The PDK used here is ASAP7 with modified .lib files: the timing, capacitance and power values were changed, while the .lef, .gds and wire RC files are unchanged. All results below are for the modified .lib, and differ from what the original PDK gives.

## config.mk

```make
export PLATFORM = asap7
export DESIGN_NAME = seq_detect_param
export DESIGN_NICKNAME = d
export VERILOG_FILES = /design/src/rtl/seq_detect_param.sv
export SDC_FILE = /design/constraint.sdc
export NUM_CORES = 1
export LEC_CHECK = 0
export BC_NLDM_LIB_FILES = /design/modified/asap7sc7p5t_AO_RVT_FF_nldm_211120.lib /design/modified/asap7sc7p5t_INVBUF_RVT_FF_nldm_220122.lib /design/modified/asap7sc7p5t_OA_RVT_FF_nldm_211120.lib /design/modified/asap7sc7p5t_SIMPLE_RVT_FF_nldm_211120.lib /design/modified/asap7sc7p5t_SEQ_RVT_FF_nldm_220123.lib
export BUFFER_PORTS_ARGS = -buffer_cell BUFx2_ASAP7_75t_R
export CORE_ASPECT_RATIO = 2
export CORE_MARGIN = 1
export CORE_UTILIZATION = 25
export CORNER = BC
export DETAILED_ROUTE_END_ITERATION = 7
export SYNTH_ARGS = -nofsm -noshare
export SYNTH_HDL_FRONTEND = slang
export SYNTH_SLANG_ARGS = --single-unit
```

## constraint.sdc

```tcl
# times in ps, capacitances in fF
create_clock -name clk -period 155 [get_ports clk]
set_clock_uncertainty 5 [all_clocks]
set_input_delay 31 -clock clk [delete_from_list [all_inputs] [get_ports clk]]
set_output_delay 31 -clock clk [all_outputs]
set_load 2 [all_outputs]
```

## src/rtl/seq_detect_param.sv

```systemverilog
// Serial pattern detector stepped by a debounced button, with overlap control,
// a saturating match counter and a lock state entered after a run of 1s.
module seq_detect_param #(
    parameter int unsigned        PAT_LEN  = 3,
    parameter logic [PAT_LEN-1:0] PATTERN  = 3'b010,
    parameter bit                 OVERLAP  = 1'b1,
    parameter int unsigned        LOCK_RUN = 3,
    parameter int unsigned        CNT_W    = 8,
    localparam int unsigned       SW       = $clog2(PAT_LEN + 2)
) (
    input  logic             clk,
    input  logic             reset,
    input  logic             next,
    input  logic             in,
    input  logic             clear,
    output logic             out,
    output logic             match_pulse,
    output logic [CNT_W-1:0] match_count,
    output logic             locked,
    output logic [SW-1:0]    state_display
);

    localparam int unsigned RW      = (LOCK_RUN > 0) ? $clog2(LOCK_RUN + 1) : 1;
    localparam bit          LOCK_EN = (LOCK_RUN > 0);

    typedef enum logic [0:0] {StTrack, StLocked} state_e;

    state_e        state_q;
    logic          next_q;
    logic          step_q;
    logic          bit_q;
    logic [SW-1:0] prog_q;
    logic [RW-1:0] run_q;
    logic [SW-1:0] prog_nxt;
    logic [RW-1:0] run_inc;
    logic          lock_hit;

    // Longest pattern prefix that is a suffix of (first p pattern bits, b).
    function automatic logic [SW-1:0] next_prog(input int unsigned p, input logic b);
        int unsigned pat;
        int unsigned hist;
        int unsigned best;
        pat  = 32'(PATTERN);
        hist = ((pat >> (PAT_LEN - p)) << 1) | 32'(b);
        best = 0;
        for (int unsigned j = 1; j <= PAT_LEN; j++) begin
            if ((j <= p + 1) && ((hist & ((32'd1 << j) - 32'd1)) == (pat >> (PAT_LEN - j)))) begin
                best = j;
            end
        end
        return SW'(best);
    endfunction

    always_comb begin
        prog_nxt = '0;
        for (int unsigned p = 0; p <= PAT_LEN; p++) begin
            if (prog_q == SW'(p)) begin
                // Without overlap a completed match restarts from empty history.
                prog_nxt = next_prog((!OVERLAP && (p == PAT_LEN)) ? 32'd0 : p, bit_q);
            end
        end
    end

    always_comb begin
        run_inc  = (run_q == RW'(LOCK_RUN)) ? run_q : run_q + 1'b1;
        lock_hit = LOCK_EN && bit_q && (run_inc == RW'(LOCK_RUN));
    end

    // Step is registered along with its data bit, so state moves one edge after
    // the rising edge of next is first sampled.
    always_ff @(posedge clk or negedge reset) begin
        if (!reset) begin
            next_q      <= 1'b1;
            step_q      <= 1'b0;
            bit_q       <= 1'b0;
            prog_q      <= '0;
            run_q       <= '0;
            state_q     <= StTrack;
            match_count <= '0;
            match_pulse <= 1'b0;
        end else if (clear) begin
            next_q      <= next;
            step_q      <= 1'b0;
            bit_q       <= in;
            prog_q      <= '0;
            run_q       <= '0;
            state_q     <= StTrack;
            match_count <= '0;
            match_pulse <= 1'b0;
        end else begin
            next_q      <= next;
            step_q      <= next & ~next_q;
            bit_q       <= in;
            match_pulse <= 1'b0;
            if (step_q && (state_q == StTrack)) begin
                if (lock_hit) begin
                    state_q <= StLocked;
                    prog_q  <= '0;
                    run_q   <= run_inc;
                end else begin
                    prog_q <= prog_nxt;
                    run_q  <= bit_q ? run_inc : '0;
                    if (prog_nxt == SW'(PAT_LEN)) begin
                        match_pulse <= 1'b1;
                        if (match_count != '1) begin
                            match_count <= match_count + 1'b1;
                        end
                    end
                end
            end
        end
    end

    assign locked        = (state_q == StLocked);
    assign out           = !locked && (prog_q == SW'(PAT_LEN));
    assign state_display = locked ? '1 : prog_q;

endmodule

```

## asap7_excerpts/config.mk

```make
# Some lines of asap7/config.mk
# A value set with ?= is a default, which the design's own settings replace.
export DONT_USE_CELLS          = *x1p*_ASAP7* *xp*_ASAP7*
export DONT_USE_CELLS          += SDF* ICG*
export IO_PLACER_H             ?= M4
export IO_PLACER_V             ?= M5
export MIN_ROUTING_LAYER       ?= M2
export MIN_CLK_ROUTING_LAYER   ?= M4
export MAX_ROUTING_LAYER       ?= M7
```

## asap7_excerpts/tech.lef

```lef
# Some lines of asap7/lef/asap7_tech_1x_201209.lef
LAYER M1
  TYPE ROUTING ;
  DIRECTION VERTICAL ;
  PITCH 0.036 ;
  WIDTH 0.018 ;
END M1
LAYER M2
  TYPE ROUTING ;
  DIRECTION HORIZONTAL ;
  WIDTH 0.018 ;
  PITCH 0.045 0.036 ;
END M2
LAYER M3
  TYPE ROUTING ;
  DIRECTION VERTICAL ;
  PITCH 0.036 ;
  WIDTH 0.018 ;
END M3
LAYER M4
  TYPE ROUTING ;
  DIRECTION HORIZONTAL ;
  PITCH 0.048 ;
  WIDTH 0.024 ;
END M4
LAYER M5
  TYPE ROUTING ;
  DIRECTION VERTICAL ;
  PITCH 0.048 ;
  WIDTH 0.024 ;
END M5
LAYER M6
  TYPE ROUTING ;
  DIRECTION HORIZONTAL ;
  PITCH 0.064 ;
  WIDTH 0.032 ;
END M6
LAYER M7
  TYPE ROUTING ;
  DIRECTION VERTICAL ;
  PITCH 0.064 ;
  WIDTH 0.032 ;
  TYPE ROUTING ;
  DIRECTION VERTICAL ;
END M7
# Some lines of asap7/lef/asap7sc7p5t_28_R_1x_220121a.lef
SITE asap7sc7p5t
  CLASS CORE ;
  SIZE 0.054 BY 0.270 ;
END asap7sc7p5t
```

## asap7_excerpts/setRC.tcl

```tcl
# Some lines of asap7/setRC.tcl
# kohm/um and fF/um, for estimates until the routed wires are extracted.
set_layer_rc -layer M2 -resistance 4.62311E-02 -capacitance 1.84542E-01
set_layer_rc -layer M3 -resistance 3.63251E-02 -capacitance 1.53955E-01
set_layer_rc -layer M4 -resistance 2.03083E-02 -capacitance 1.89434E-01
set_layer_rc -layer M5 -resistance 1.93005E-02 -capacitance 1.71593E-01
set_layer_rc -layer M6 -resistance 1.18619E-02 -capacitance 1.76146E-01
set_layer_rc -layer M7 -resistance 1.25311E-02 -capacitance 1.47030E-01
set_wire_rc -signal -resistance 3.23151E-02 -capacitance 1.73323E-01
set_wire_rc -clock -resistance 5.13971E-02 -capacitance 1.44549E-01
```

## asap7_excerpts/modified/cells.lib

```liberty
/* modified .lib (not the original values) */
/* An excerpt, not the whole library; the values are the modified ones that the flow read. It holds,
   for a selection of cell families, the type with the most total area after synthesis (run 1). It
   also covers part of the worst setup path after synthesis (run 1). Some of that path's arcs have
   their delay table, with only the index points near the path's slews and loads. Where several
   tables fit an arc's edges, the slowest sets its delay; tables that set no delay on this path are
   left out. The other tables are samples, cut to their first index points. Units and nominal
   conditions, the same in each file, are given once. Other cells, attributes and tables are
   omitted. */
/* /design/modified/asap7sc7p5t_AO_RVT_FF_nldm_211120.lib (modified) */
library (asap7sc7p5t_AO_RVT_FF_nldm_211120) {
  delay_model : table_lookup;
  capacitive_load_unit (1,ff);
  leakage_power_unit : "1pW";
  time_unit : "1ps";
  voltage_unit : "1V";
  nom_voltage : 0.77;
  lu_table_template (delay_template_7x7_x1) {
    variable_1 : input_net_transition;
    variable_2 : total_output_net_capacitance;
  }
  cell (AO21x1_ASAP7_75t_R) {
    area : 0.08748;
    leakage_power () {
      value : 142.706;
    }
    pin (Y) {
      direction : output;
      function : "(A1 * A2) + (B)";
      max_capacitance : 46.08;
      timing () {
        related_pin : "A1";
        timing_sense : positive_unate;
        timing_type : combinational;
        cell_rise (delay_template_7x7_x1) {
          index_1 ("5, 10");
          index_2 ("0.72, 1.44, 2.88");
          values ( \
            "15.5049, 18.3653, 23.4885", \
            "16.6089, 19.4739, 24.5904" \
          );
        }
      }
    }
    pin (A1) {
      direction : input;
      capacitance : 0.607608;
    }
    pin (A2) {
      direction : input;
      capacitance : 0.62149;
    }
    pin (B) {
      direction : input;
      capacitance : 0.621774;
    }
  }
}
/* /design/modified/asap7sc7p5t_INVBUF_RVT_FF_nldm_220122.lib (modified) */
library (asap7sc7p5t_INVBUF_RVT_FF_nldm_211120) {
  lu_table_template (delay_template_7x7_x1) {
    variable_1 : input_net_transition;
    variable_2 : total_output_net_capacitance;
  }
  power_lut_template (power_template_7x7_x1) {
    variable_1 : input_transition_time;
    variable_2 : total_output_net_capacitance;
  }
  cell (BUFx6f_ASAP7_75t_R) {
    area : 0.1458;
    leakage_power () {
      value : 566.218;
    }
    pin (Y) {
      direction : output;
      function : "A";
      max_capacitance : 184.32;
      timing () {
        related_pin : "A";
        timing_sense : positive_unate;
        timing_type : combinational;
        cell_fall (delay_template_7x7_x1) {
          index_1 ("10, 20");
          index_2 ("5.76, 11.52");
          values ( \
            "17.5314, 20.7616", \
            "21.1591, 24.3301" \
          );
        }
      }
    }
    pin (A) {
      direction : input;
      capacitance : 1.53313;
    }
  }
  cell (INVx1_ASAP7_75t_R) {
    area : 0.04374;
    leakage_power () {
      value : 44.358;
    }
    pin (Y) {
      direction : output;
      function : "!A";
      max_capacitance : 46.08;
      internal_power () {
        related_pin : "A";
        rise_power (power_template_7x7_x1) {
          index_1 ("5, 10, 20");
          index_2 ("0.72, 1.44, 2.88");
          values ( \
            "0.179531, 0.1849, 0.189306", \
            "0.172858, 0.176089, 0.17936", \
            "0.175189, 0.176451, 0.177505" \
          );
        }
      }
    }
    pin (A) {
      direction : input;
      capacitance : 0.69739;
    }
  }
  cell (INVx8_ASAP7_75t_R) {
    area : 0.1458;
    pin (Y) {
      direction : output;
      function : "!A";
      max_capacitance : 368.64;
      timing () {
        related_pin : "A";
        timing_sense : negative_unate;
        timing_type : combinational;
        cell_fall (delay_template_7x7_x1) {
          index_1 ("5, 10, 20");
          index_2 ("5.76, 11.52");
          values ( \
            "5.94902, 8.12908", \
            "7.38288, 10.0363", \
            "9.18653, 12.6327" \
          );
        }
      }
    }
    pin (A) {
      direction : input;
      capacitance : 5.22382;
    }
  }
}
/* /design/modified/asap7sc7p5t_OA_RVT_FF_nldm_211120.lib (modified) */
library (asap7sc7p5t_OA_RVT_FF_nldm_211120) {
  lu_table_template (delay_template_7x7_x1) {
    variable_1 : input_net_transition;
    variable_2 : total_output_net_capacitance;
  }
  cell (OA211x2_ASAP7_75t_R) {
    area : 0.11664;
    leakage_power () {
      value : 167.002;
    }
    pin (Y) {
      direction : output;
      function : "(A1 * B * C) + (A2 * B * C)";
      max_capacitance : 92.16;
      timing () {
        related_pin : "B";
        timing_sense : positive_unate;
        timing_type : combinational;
        when : "(A1 * A2 * C)";
        cell_fall (delay_template_7x7_x1) {
          index_1 ("5, 10");
          index_2 ("1.44, 2.88");
          values ( \
            "29.1508, 32.4328", \
            "30.9561, 34.2343" \
          );
        }
      }
    }
    pin (A1) {
      direction : input;
      capacitance : 0.508696;
    }
    pin (A2) {
      direction : input;
      capacitance : 0.536194;
    }
    pin (B) {
      direction : input;
      capacitance : 0.410796;
    }
    pin (C) {
      direction : input;
      capacitance : 0.420425;
    }
  }
}
/* /design/modified/asap7sc7p5t_SIMPLE_RVT_FF_nldm_211120.lib (modified) */
library (asap7sc7p5t_SIMPLE_RVT_FF_nldm_250407) {
  lu_table_template (delay_template_7x7) {
    variable_1 : input_net_transition;
    variable_2 : total_output_net_capacitance;
  }
  power_lut_template (power_template_7x7) {
    variable_1 : input_transition_time;
    variable_2 : total_output_net_capacitance;
  }
  cell (AND3x1_ASAP7_75t_R) {
    area : 0.08748;
    cell_leakage_power : 145.085;
    leakage_power () {
      value : 145.085;
    }
    pin (Y) {
      direction : output;
      function : "(A * B * C)";
      max_capacitance : 46.08;
      timing () {
        related_pin : "A";
        timing_sense : positive_unate;
        timing_type : combinational;
        cell_rise (delay_template_7x7) {
          index_1 ("5, 10");
          index_2 ("0.72, 1.44, 2.88");
          values ( \
            "17.1568, 19.9452, 24.7066", \
            "18.5246, 21.2975, 26.0515" \
          );
        }
      }
      internal_power () {
        related_pin : "C";
        rise_power (power_template_7x7) {
          index_1 ("5, 10, 20");
          index_2 ("0.72, 1.44, 2.88");
          values ( \
            "0.5794, 0.595134, 0.614122", \
            "0.562315, 0.57788, 0.596926", \
            "0.546464, 0.556646, 0.573613" \
          );
        }
      }
    }
    pin (A) {
      direction : input;
      capacitance : 0.672922;
    }
    pin (B) {
      direction : input;
      capacitance : 0.63082;
    }
    pin (C) {
      direction : input;
      capacitance : 0.66478;
    }
  }
  cell (NAND2x1_ASAP7_75t_R) {
    area : 0.08748;
    cell_leakage_power : 124.139;
    leakage_power () {
      value : 124.139;
    }
    pin (Y) {
      direction : output;
      function : "(!A) + (!B)";
      max_capacitance : 46.08;
      timing () {
        related_pin : "A";
        timing_sense : negative_unate;
        timing_type : combinational;
        cell_rise (delay_template_7x7) {
          index_1 ("5, 10, 20");
          index_2 ("0.72, 1.44, 2.88");
          values ( \
            "7.67739, 9.65963, 13.5128", \
            "9.30004, 11.2941, 15.1735", \
            "12.1714, 14.544, 18.5764" \
          );
        }
      }
    }
    pin (A) {
      direction : input;
      capacitance : 1.3703;
    }
    pin (B) {
      direction : input;
      capacitance : 1.3723;
    }
  }
  cell (NOR2x1_ASAP7_75t_R) {
    area : 0.08748;
    cell_leakage_power : 83.9474;
    leakage_power () {
      value : 83.9474;
    }
    pin (Y) {
      direction : output;
      function : "(!A * !B)";
      max_capacitance : 46.08;
      timing () {
        related_pin : "A";
        timing_sense : negative_unate;
        timing_type : combinational;
        cell_rise (delay_template_7x7) {
          index_1 ("5, 10");
          index_2 ("0.72, 1.44, 2.88");
          values ( \
            "5.14832, 6.5817, 9.3852", \
            "6.07307, 7.5522, 10.3697" \
          );
        }
      }
    }
    pin (A) {
      direction : input;
      capacitance : 1.30733;
    }
    pin (B) {
      direction : input;
      capacitance : 1.32503;
    }
  }
  cell (OR3x1_ASAP7_75t_R) {
    area : 0.08748;
    cell_leakage_power : 94.6487;
    leakage_power () {
      value : 94.6487;
    }
    pin (Y) {
      direction : output;
      function : "(A) + (B) + (C)";
      max_capacitance : 46.08;
    }
    pin (A) {
      direction : input;
      capacitance : 0.725601;
    }
    pin (B) {
      direction : input;
      capacitance : 0.680638;
    }
    pin (C) {
      direction : input;
      capacitance : 0.717357;
    }
  }
  cell (OR5x1_ASAP7_75t_R) {
    area : 0.11664;
    pin (Y) {
      direction : output;
      function : "(A) + (B) + (C) + (D) + (E)";
      max_capacitance : 46.08;
      timing () {
        related_pin : "C";
        timing_sense : positive_unate;
        timing_type : combinational;
        cell_fall (delay_template_7x7) {
          index_1 ("10, 20");
          index_2 ("0.72, 1.44");
          values ( \
            "27.9183, 30.8105", \
            "29.5514, 32.4411" \
          );
        }
      }
    }
    pin (A) {
      direction : input;
      capacitance : 0.629747;
    }
    pin (B) {
      direction : input;
      capacitance : 0.579951;
    }
    pin (C) {
      direction : input;
      capacitance : 0.577726;
    }
    pin (D) {
      direction : input;
      capacitance : 0.578177;
    }
    pin (E) {
      direction : input;
      capacitance : 0.62343;
    }
  }
  cell (TIEHIx1_ASAP7_75t_R) {
    area : 0.04374;
    cell_leakage_power : 1.90266;
    leakage_power () {
      value : 1.90266;
    }
    pin (H) {
      direction : output;
      function : "1";
    }
  }
}
/* /design/modified/asap7sc7p5t_SEQ_RVT_FF_nldm_220123.lib (modified) */
library (asap7sc7p5t_SEQ_RVT_FF_nldm_220123) {
  lu_table_template (delay_template_7x7) {
    variable_1 : input_net_transition;
    variable_2 : total_output_net_capacitance;
  }
  power_lut_template (passive_power_template_7x1) {
    variable_1 : input_transition_time;
  }
  cell (DFFASRHQNx1_ASAP7_75t_R) {
    area : 0.37908;
    leakage_power () {
      value : 364.182;
    }
    pin (QN) {
      direction : output;
      function : "IQN";
      max_capacitance : 46.08;
      timing () {
        related_pin : "CLK";
        timing_sense : non_unate;
        timing_type : rising_edge;
        cell_rise (delay_template_7x7) {
          index_1 ("5, 10");
          index_2 ("1.44, 2.88");
          values ( \
            "33.1902, 37.9704", \
            "34.4408, 39.2234" \
          );
        }
      }
    }
    pin (CLK) {
      direction : input;
      capacitance : 0.649066;
      internal_power () {
        when : "(!D * !RESETN * !SETN * !QN)";
        rise_power (passive_power_template_7x1) {
          index_1 ("5, 10, 20");
          values ( \
            "0.6021, 0.593388, 0.58495" \
          );
        }
      }
    }
    pin (D) {
      direction : input;
      capacitance : 0.804223;
    }
    pin (RESETN) {
      direction : input;
      capacitance : 1.03575;
    }
    pin (SETN) {
      direction : input;
      capacitance : 1.50215;
    }
    ff (IQN,IQNN) {
      clear : "!SETN";
      clocked_on : "CLK";
      next_state : "!D";
      preset : "!RESETN";
    }
  }
}
```

# results with the modified .lib
==> Use of the excerpt's cells after synthesis (run 1) <==
{ "synth_cells_by_type": {"columns": ["cell", "n", "total_area_um2"], "rows": [
  ["DFFASRHQNx1", 17, 6.444],
  ["INVx1", 16, 0.700],
  ["AND3x1", 6, 0.525],
  ["AO21x1", 6, 0.525],
  ["OR3x1", 6, 0.525],
  ["OA211x2", 4, 0.467],
  ["NAND2x1", 5, 0.437],
  ["NOR2x1", 5, 0.437],
  ["BUFx6f", 2, 0.292],
  ["OR5x1", 2, 0.233],
  ["INVx8", 1, 0.146],
  ["TIEHIx1", 1, 0.044],
  ["types not in the excerpt (8)", 23, 2.406],
  ["total", 94, 13.180]
]} }

==> Worst setup path after synthesis (run 1), arc by arc <==
No wires, ideal clock.
{ "synth_launch": {"path_kind": "register -> register", "launch_clock_arrival_ps": 0.0} }
{ "synth_path_arcs": {"columns": ["cell", "pins", "edges", "input_transition_ps", "fanout", "load_fF", "arc_delay_ps", "t_out_ps"], "rows": [
  ["DFFASRHQNx1", "CLK to QN", "rise to rise", 0.0, 1, 1.53, 32.2, 32.2],
  ["BUFx6f", "A to Y", "rise to rise", 15.6, 9, 12.24, 22.4, 54.6],
  ["INVx8", "A to Y", "rise to fall", 18.5, 4, 3.97, 7.9, 62.5],
  ["OR4x1", "A to Y", "fall to fall", 8.8, 1, 1.53, 23.4, 85.9],
  ["BUFx6f", "A to Y", "fall to fall", 13.0, 9, 7.43, 19.5, 105.4],
  ["OR5x1", "C to Y", "fall to fall", 11.5, 1, 0.40, 26.9, 132.3],
  ["OA211x2", "B to Y", "fall to fall", 8.9, 1, 0.80, 29.1, 161.4]
]} }
{ "synth_capture": {"arrival_ps": 161.4, "required_ps": 144.8, "path_slack_ps": -16.6} }

# results with the modified .lib
==> results by group, run 1 <==
Status
  • Outcome: finished, violations left
  • Failing checks: negative setup slack

Clock tree
  • H-tree depth: 1
  • Num CTS Buffers: 3
  • CTS tree: done
  • Root buf cell: BUFx2
  • Worst skew pair latency: 43 ps
  • CTS clk-pin slew, worst paths: around 34 ps
  • CTS Sinks: 17
  • Clock buffer depth: 2

Logic synthesis
  • Ranking of synthesized cells by area: DFFASRHQNx1 49%, INVx1 5.3%, AND3x1 4.0%
  • Area leader, netlist: DFFASRHQNx1
  • Post-Syn Instances: 94
  • Synth Cell Area: 13.2 sq um
  • Seq/Total Area, Yosys: 0.489
  • Synth cell types: 20
  • Yosys warnings: 1
  • FF+latch count, synth: 17
  • Mean area per synthesized cell: 0.140 sq um
  • Top cell type's share of synthesized area: 0.489

Timing
  • RSZ-0062 raised after global routing: true
  • Fin Setup TNS: -296 ps
  • Fmax achieved: 5.38 GHz
  • Final period demand of the worst path: between 150 and 200 ps
  • Hold_ws: 9.78 ps
  • Setup violators final: 22
  • Slew headroom: 0.739
  • Final Hold Vio Count: 0
  • Worst-Margin Slew: 83.6 ps
  • Slew Limit Fails: 0
  • Worst setup margin: -30.8 ps
  • Final Cycle Share: 1.20

GRT
  • GRT overflow: 0
  • Largest net degree at the start of global routing: 18
  • First-pass GRT wire length: 506 um
  • GRT Util Overall: 0.0462
  • Number of global-route vias before repair: between 1,000 and 1,500

Critical path
  • Crit. End Element: primary output
  • FF-to-FF Start: locked$_DFFE_PN0P_
  • Crit path cell chain: BUFx3, INVx2, AND3x1, BUFx3
  • Worst Path Arrival: 150 ps
  • CP max-delay cell: DFFASRHQNx1
  • Slowest cell delay on critical path: 41 ps
  • Startpoint class of the critical path: flip-flop
  • Crit path launch: prog_q[0]$_DFFE_PN0P_
  • Most frequent CP cell: BUFx3
  • Critical Path RT: 119 ps
  • Kind of critical path: flip-flop to primary output
  • Crit Path Max Fanout: 4

Layout
  • Final Instance Area: 21.7 sq um
  • Synth-to-Final Area Change: 64.8%
  • # diodes: 0
  • Multi-input combinational cell area: 5.47 sq um
  • Post-layout util: 0.428
  • Post-layout nets: between 150 and 200
  • Sequential cell area: 6.44 sq um
  • Fill count: 252
  • Share of cells above drive strength 1: 0.500

Drt
  • Detailed Routing Iterations Pass 1: 2
  • Wire per inst: between 1 and 1.5 um
  • Drt drc: 0
  • Detailed Route Iter0 Violations: 16
  • Drt via density: 4.75
  • WL final: around 320 um
  • Antenna Nets Post-Route: 0
  • Vias: 1,140

Die
  • Starting Density: 0.260
  • Die ar.: 87.5 sq um
  • Die W: 7.13 um
  • Rows: 37
  • Die H: 12.3 um
  • IO Count: 19
  • Core box area: 50.7 sq um

Worst hold path
  • HP Class: input pin to async pin

Place
  • GP Congestion: 0.499
  • Placed Area: between 15 and 20 sq um
  • Post-DP HPWL: 229 um
  • # port buffers: 18

Power
  • PwrDens: 15,100 nW/um^2
  • Max VDD drop: roughly 7900 uV
  • Leakage: 28.6 nW
  • Total power: 0.000329 W

Flow run
  • Maxcap violations: 0
## where the power goes
| part | total, W | switching, W | internal [W] |
|---|---|---|---|
| registers | 0.000178 | 0.00000187 | 0.000176 |
| logic | 0.0000361 | 0.0000197 | 0.0000164 |
| clock network | 0.000115 | 0.0000706 | 0.0000443 |
## layer usage
metal	vias to the layer above	wire, um	GRT usage
M5	0	23	0.0308
M3	63	181	0.106
M7	-	0	0
M6	0	0	0
M2	614	99	0.0782
M4	15	16	0.00674
M1	448	-	-
## timing repair
item                                    CTS  global route
pin swaps                                 9             5
endpoints found under the hold margin     8             0
setup buffers                            13             4
hold buffers                              5             0
resized for setup                        22            19
endpoints found under the setup margin   23            21
## cells by family after synthesis
family | count (synthesis) | synth area share
AO/OA/AOI/OAI | 17 | 0.137
buffers and inverters | 22 | 0.103
flip-flops | 17 | 0.489
other | 1 | 0.00332
AND/OR/NAND/NOR | 37 | 0.268
## area by class of cell
class | instances | area share
clock buffers | 3 | 0.0101
clock inverters | 1 | 0.00336
inverters | 17 | 0.0477
multi-input cells | 54 | 0.252
flip-flops and latches | 17 | 0.297
well taps | 74 | 0.0993
tie cells | 17 | 0.0342
repair buffers | 57 | 0.257
## Yosys cell counts
cell,number
AO21x1,6
NAND2x1,5
OR2x2,1
INVx1,16
AND5x1,4
OR3x1,6
OAI21x1,3
OR4x2,2
OR4x1,4
BUFx6f,2
AND3x1,6
NOR2x1,5
TIEHIx1,1
AOI21x1,4
INVx8,1
OR5x1,2
AND2x2,2
DFFASRHQNx1,17
OA211x2,4
BUFx2,3
## stage by stage
step	cells	worst slack (ps)
2_1_floorplan	110	-16.6
3_3_place_gp	214	-9.38
3_5_place_dp	214	-10.8
4_1_cts	236	-29.7
5_1_grt	240	-35.2
6_report	240	-30.8
## registers in the layout (all words and copies together) (netlist names)
signal       flops
bit_q            1
next_q           1
match_pulse      1
prog_q           2
locked           1
run_q            2
step_q           1
match_count      8
## cell usage in the layout (no fill, tap or decap)
cell         Yosys  layout
AOI21x1          4       4
AND3x1           6       6
OA211x2          4       4
AND5x1           4       4
INVx2            0       7
BUFx3            0      33
AND2x2           2       1
INVx3            0       4
OR4x1            4       3
NAND2x1          5       4
OR2x2            1       1
OAI21x1          3       3
NAND2x2          0       1
INVx8            1       1
OR4x2            2       3
TIEHIx1          1      17
AND2x4           0       1
AO21x1           6       6
OR5x1            2       2
BUFx6f           2      13
NOR2x1           5       5
INVx1           16       6
OR3x1            6       6
BUFx2            3      14
DFFASRHQNx1     17      17
## final timing paths
| kind | cells after the start | endpoint | slack, ps |
|---|---|---|---|
| min in group clk | 3 | step_q$_DFF_PN0_ | 12 |
| worst min-delay path | 2 | run_q[0]$_DFFE_PN0P_ | 10 |
| worst min register to register | 1 | step_q$_DFF_PN0_ | 29 |
| worst max register to register | 5 | match_count[5]$_DFFE_PN0P_ | -19 |
| max in group asynchronous | 2 | next_q$_DFF_PN1_ | 98 |
| worst max-delay path | 4 | out | -31 |
## critical path, delay by kind of cell, from the launching register on
family	cells	cell delay, ps
buffers and inverters	3	46
DFF	1	41
and+or+nand+nor	1	19
(Power assumes the default switching activity.)
==> run 2, diff against run 1 <==
--- a/config.mk
+++ b/config.mk
@@ -11,6 +11,7 @@
 export CORE_MARGIN = 1
 export CORE_UTILIZATION = 25
 export CORNER = BC
+export CTS_CLUSTER_SIZE = 20
 export DETAILED_ROUTE_END_ITERATION = 7
 export SYNTH_ARGS = -nofsm -noshare
 export SYNTH_HDL_FRONTEND = slang
==> constraint.sdc (replaced) <==
# times in ps, capacitances in fF
create_clock -name clk -period 200 [get_ports clk]
set_clock_uncertainty 5 [all_clocks]
set_input_delay 40 -clock clk [delete_from_list [all_inputs] [get_ports clk]]
set_output_delay 40 -clock clk [all_outputs]
set_load 5 [all_outputs]
# results with the modified .lib
==> run 2 against run 1 <==
- the flow now finishes without violations
- largest power group unchanged
- power shrank 25%
- non-clock buffer count down 32
- critical path depth shrank 1
- sequential share of layout area up 6.7 points
- sequential power decreased by 22%
- first-iteration DRC count rose by 19%
- hold slack got worse by 1.5 ps
- final cell count is 13% lower
- largest cell class unchanged
- die area stayed put
- via count decreased by 13%
==> results by group, run 2 (synthesis results as in run 1) <==
Status
  • Outcome: completed

Clock tree
  • Post-CTS sizing: 0
  • Num CTS Buffers: 3
  • CTS clk-pin slew, worst paths: 30 ps
  • Clock buffer depth: 2
  • Worst skew pair latency: 41 ps
  • Root buf cell: BUFx2
  • CTS Sinks: 17
  • H-tree depth: 1
  • CTS tree: done

Layout
  • Number of flip-flops in the largest register: 8
  • # diodes: 0
  • Fill count: around 270
  • Reg with most FFs: match_count
  • Commonest non-fill, non-tap cell in the layout: BUFx2
  • Largest regs: match_count (8), prog_q (2), run_q (2)
  • Final Instance Area: 17.7 sq um
  • Synth-to-Final Area Change: 34.4%
  • Share of cells above drive strength 1: 0.291
  • Commonest non-fill, non-tap cells in the layout: 24 x BUFx2, 17 x DFFASRHQNx1, 17 x TIEHIx1
  • Multi-input combinational cell area: 5.34 sq um
  • Post-layout nets: 140
  • Sequential cell area: 6.44 sq um

Drt
  • Wire per inst: 1.32 um
  • Drt drc: 0
  • Drt via density: about 4.8
  • WL M4: 17 um
  • WL M3: between 150 and 200 um
  • WL final: 274 um
  • Detailed Routing Iterations Pass 1: 2
  • Antenna Nets Post-Route: 0
  • Detailed Route Iter0 Violations: 19
  • Vias: between 900 and 1,000
  • M2 Routed Length: around 83 um

Timing
  • Fmax achieved: slightly above 5 GHz
  • Worst-Margin Slew: 82.4 ps
  • Setup violators final: 0
  • Final Hold Vio Count: 0
  • Slew Limit Fails: 0
  • Final Cycle Share: 0.972
  • Fin Setup TNS: 0 ps
  • Slew headroom: 0.743
  • RSZ-0062 raised after global routing: false
  • Final period demand of the worst path: 194 ps

Critical path
  • Startpoint class of the critical path: flip-flop
  • Worst Path Arrival: 149 ps
  • FF-to-FF Start: locked$_DFFE_PN0P_
  • Crit Path Max Fanout: 6
  • Kind of critical path: flip-flop to primary output
  • Critical Path RT: 155 ps
  • Crit. End Element: primary output
  • Crit path launch: prog_q[0]$_DFFE_PN0P_

GRT
  • GRT Util Overall: 0.0408
  • GRT overflow: 0
  • Largest net degree at the start of global routing: 18
  • Number of global-route vias before repair: 1,023
  • First-pass GRT wire length: 443 um

Place
  • Placed Area: between 15 and 20 sq um
  • GP Congestion: roughly 0.49
  • # port buffers: 18
  • Post-DP HPWL: 226 um

Power
  • Leakage: 14.3 nW
  • Max VDD drop: 4730 uV
  • PwrDens: 13,900 nW/um^2
  • Total power: 0.000247 W

Die
  • Die ar.: just under 90 sq um
  • IO Count: 19
  • Starting Density: 0.260
  • Core box area: 50.7 sq um
  • Die H: 12.3 um
  • Rows: 37
  • Die W: 7.13 um

Flow run
  • Maxcap violations: 0

Worst hold path
  • HP Class: input pin to async pin
## run 2: per-stage QoR
| stage | hold slack, ps | cells | utilization | worst slack, ps |
|---|---|---|---|---|
| 2_1_floorplan | 13.9 | 110 | - | 26.1 |
| 3_3_place_gp | 28.4 | 201 | 0.339 | 22.3 |
| 3_5_place_dp | 29.6 | 201 | 0.339 | 20.9 |
| 4_1_cts | 8.27 | 208 | 0.349 | 3.84 |
| 5_1_grt | 8.04 | 208 | 0.349 | 0.113 |
| 6_report | 8.27 | 208 | 0.349 | 5.64 |
## run 2: timing repair
action / CTS / global route
hold endpoints to repair: 2 / 0
setup buffers: 1 / 0
hold buffers: 2 / 0
endpoints found under the setup margin: 3 / 0
## run 2: power by group
group	internal (W)	switching, W
logic	0.00000753	0.0000137
clock network	0.0000401	0.0000468
registers	0.000136	0.00000219
total	0.000184	0.0000627
## run 2: final cells by class
cell class | instances | share of cell area
Clock buffer | 4 | 0.0165
Inverter | 17 | 0.0477
Multi-Input combinational cell | 54 | 0.301
Sequential cell | 17 | 0.364
Tap cell | 74 | 0.122
Tie cell | 17 | 0.0420
Timing Repair Buffer | 25 | 0.107
## run 2: metal layers
metal,global-route usage,part of all wire
M7,0,0
M6,0,0
M5,0.0238,0.051
M4,0.00577,0.062
M3,0.0970,0.58
M2,0.0682,0.30
## run 2: final timing paths
check	endpoint	slack (ps)	cells past startpoint
hold / removal	run_q[0]$_DFFE_PN0P_	8	1
max in group asynchronous	next_q$_DFF_PN1_	147	1
min in group clk	bit_q$_DFF_PN0_	9	2
setup / recovery	out	6	3
setup reg to reg	match_count[5]$_DFFE_PN0P_	15	5
hold reg to reg	step_q$_DFF_PN0_	30	1
## run 2: critical path, cell delays in order, from the launching register on
cell	delay, ps
DFFASRHQNx1	51
INVx1	13
AND3x1	20
BUFx2	23
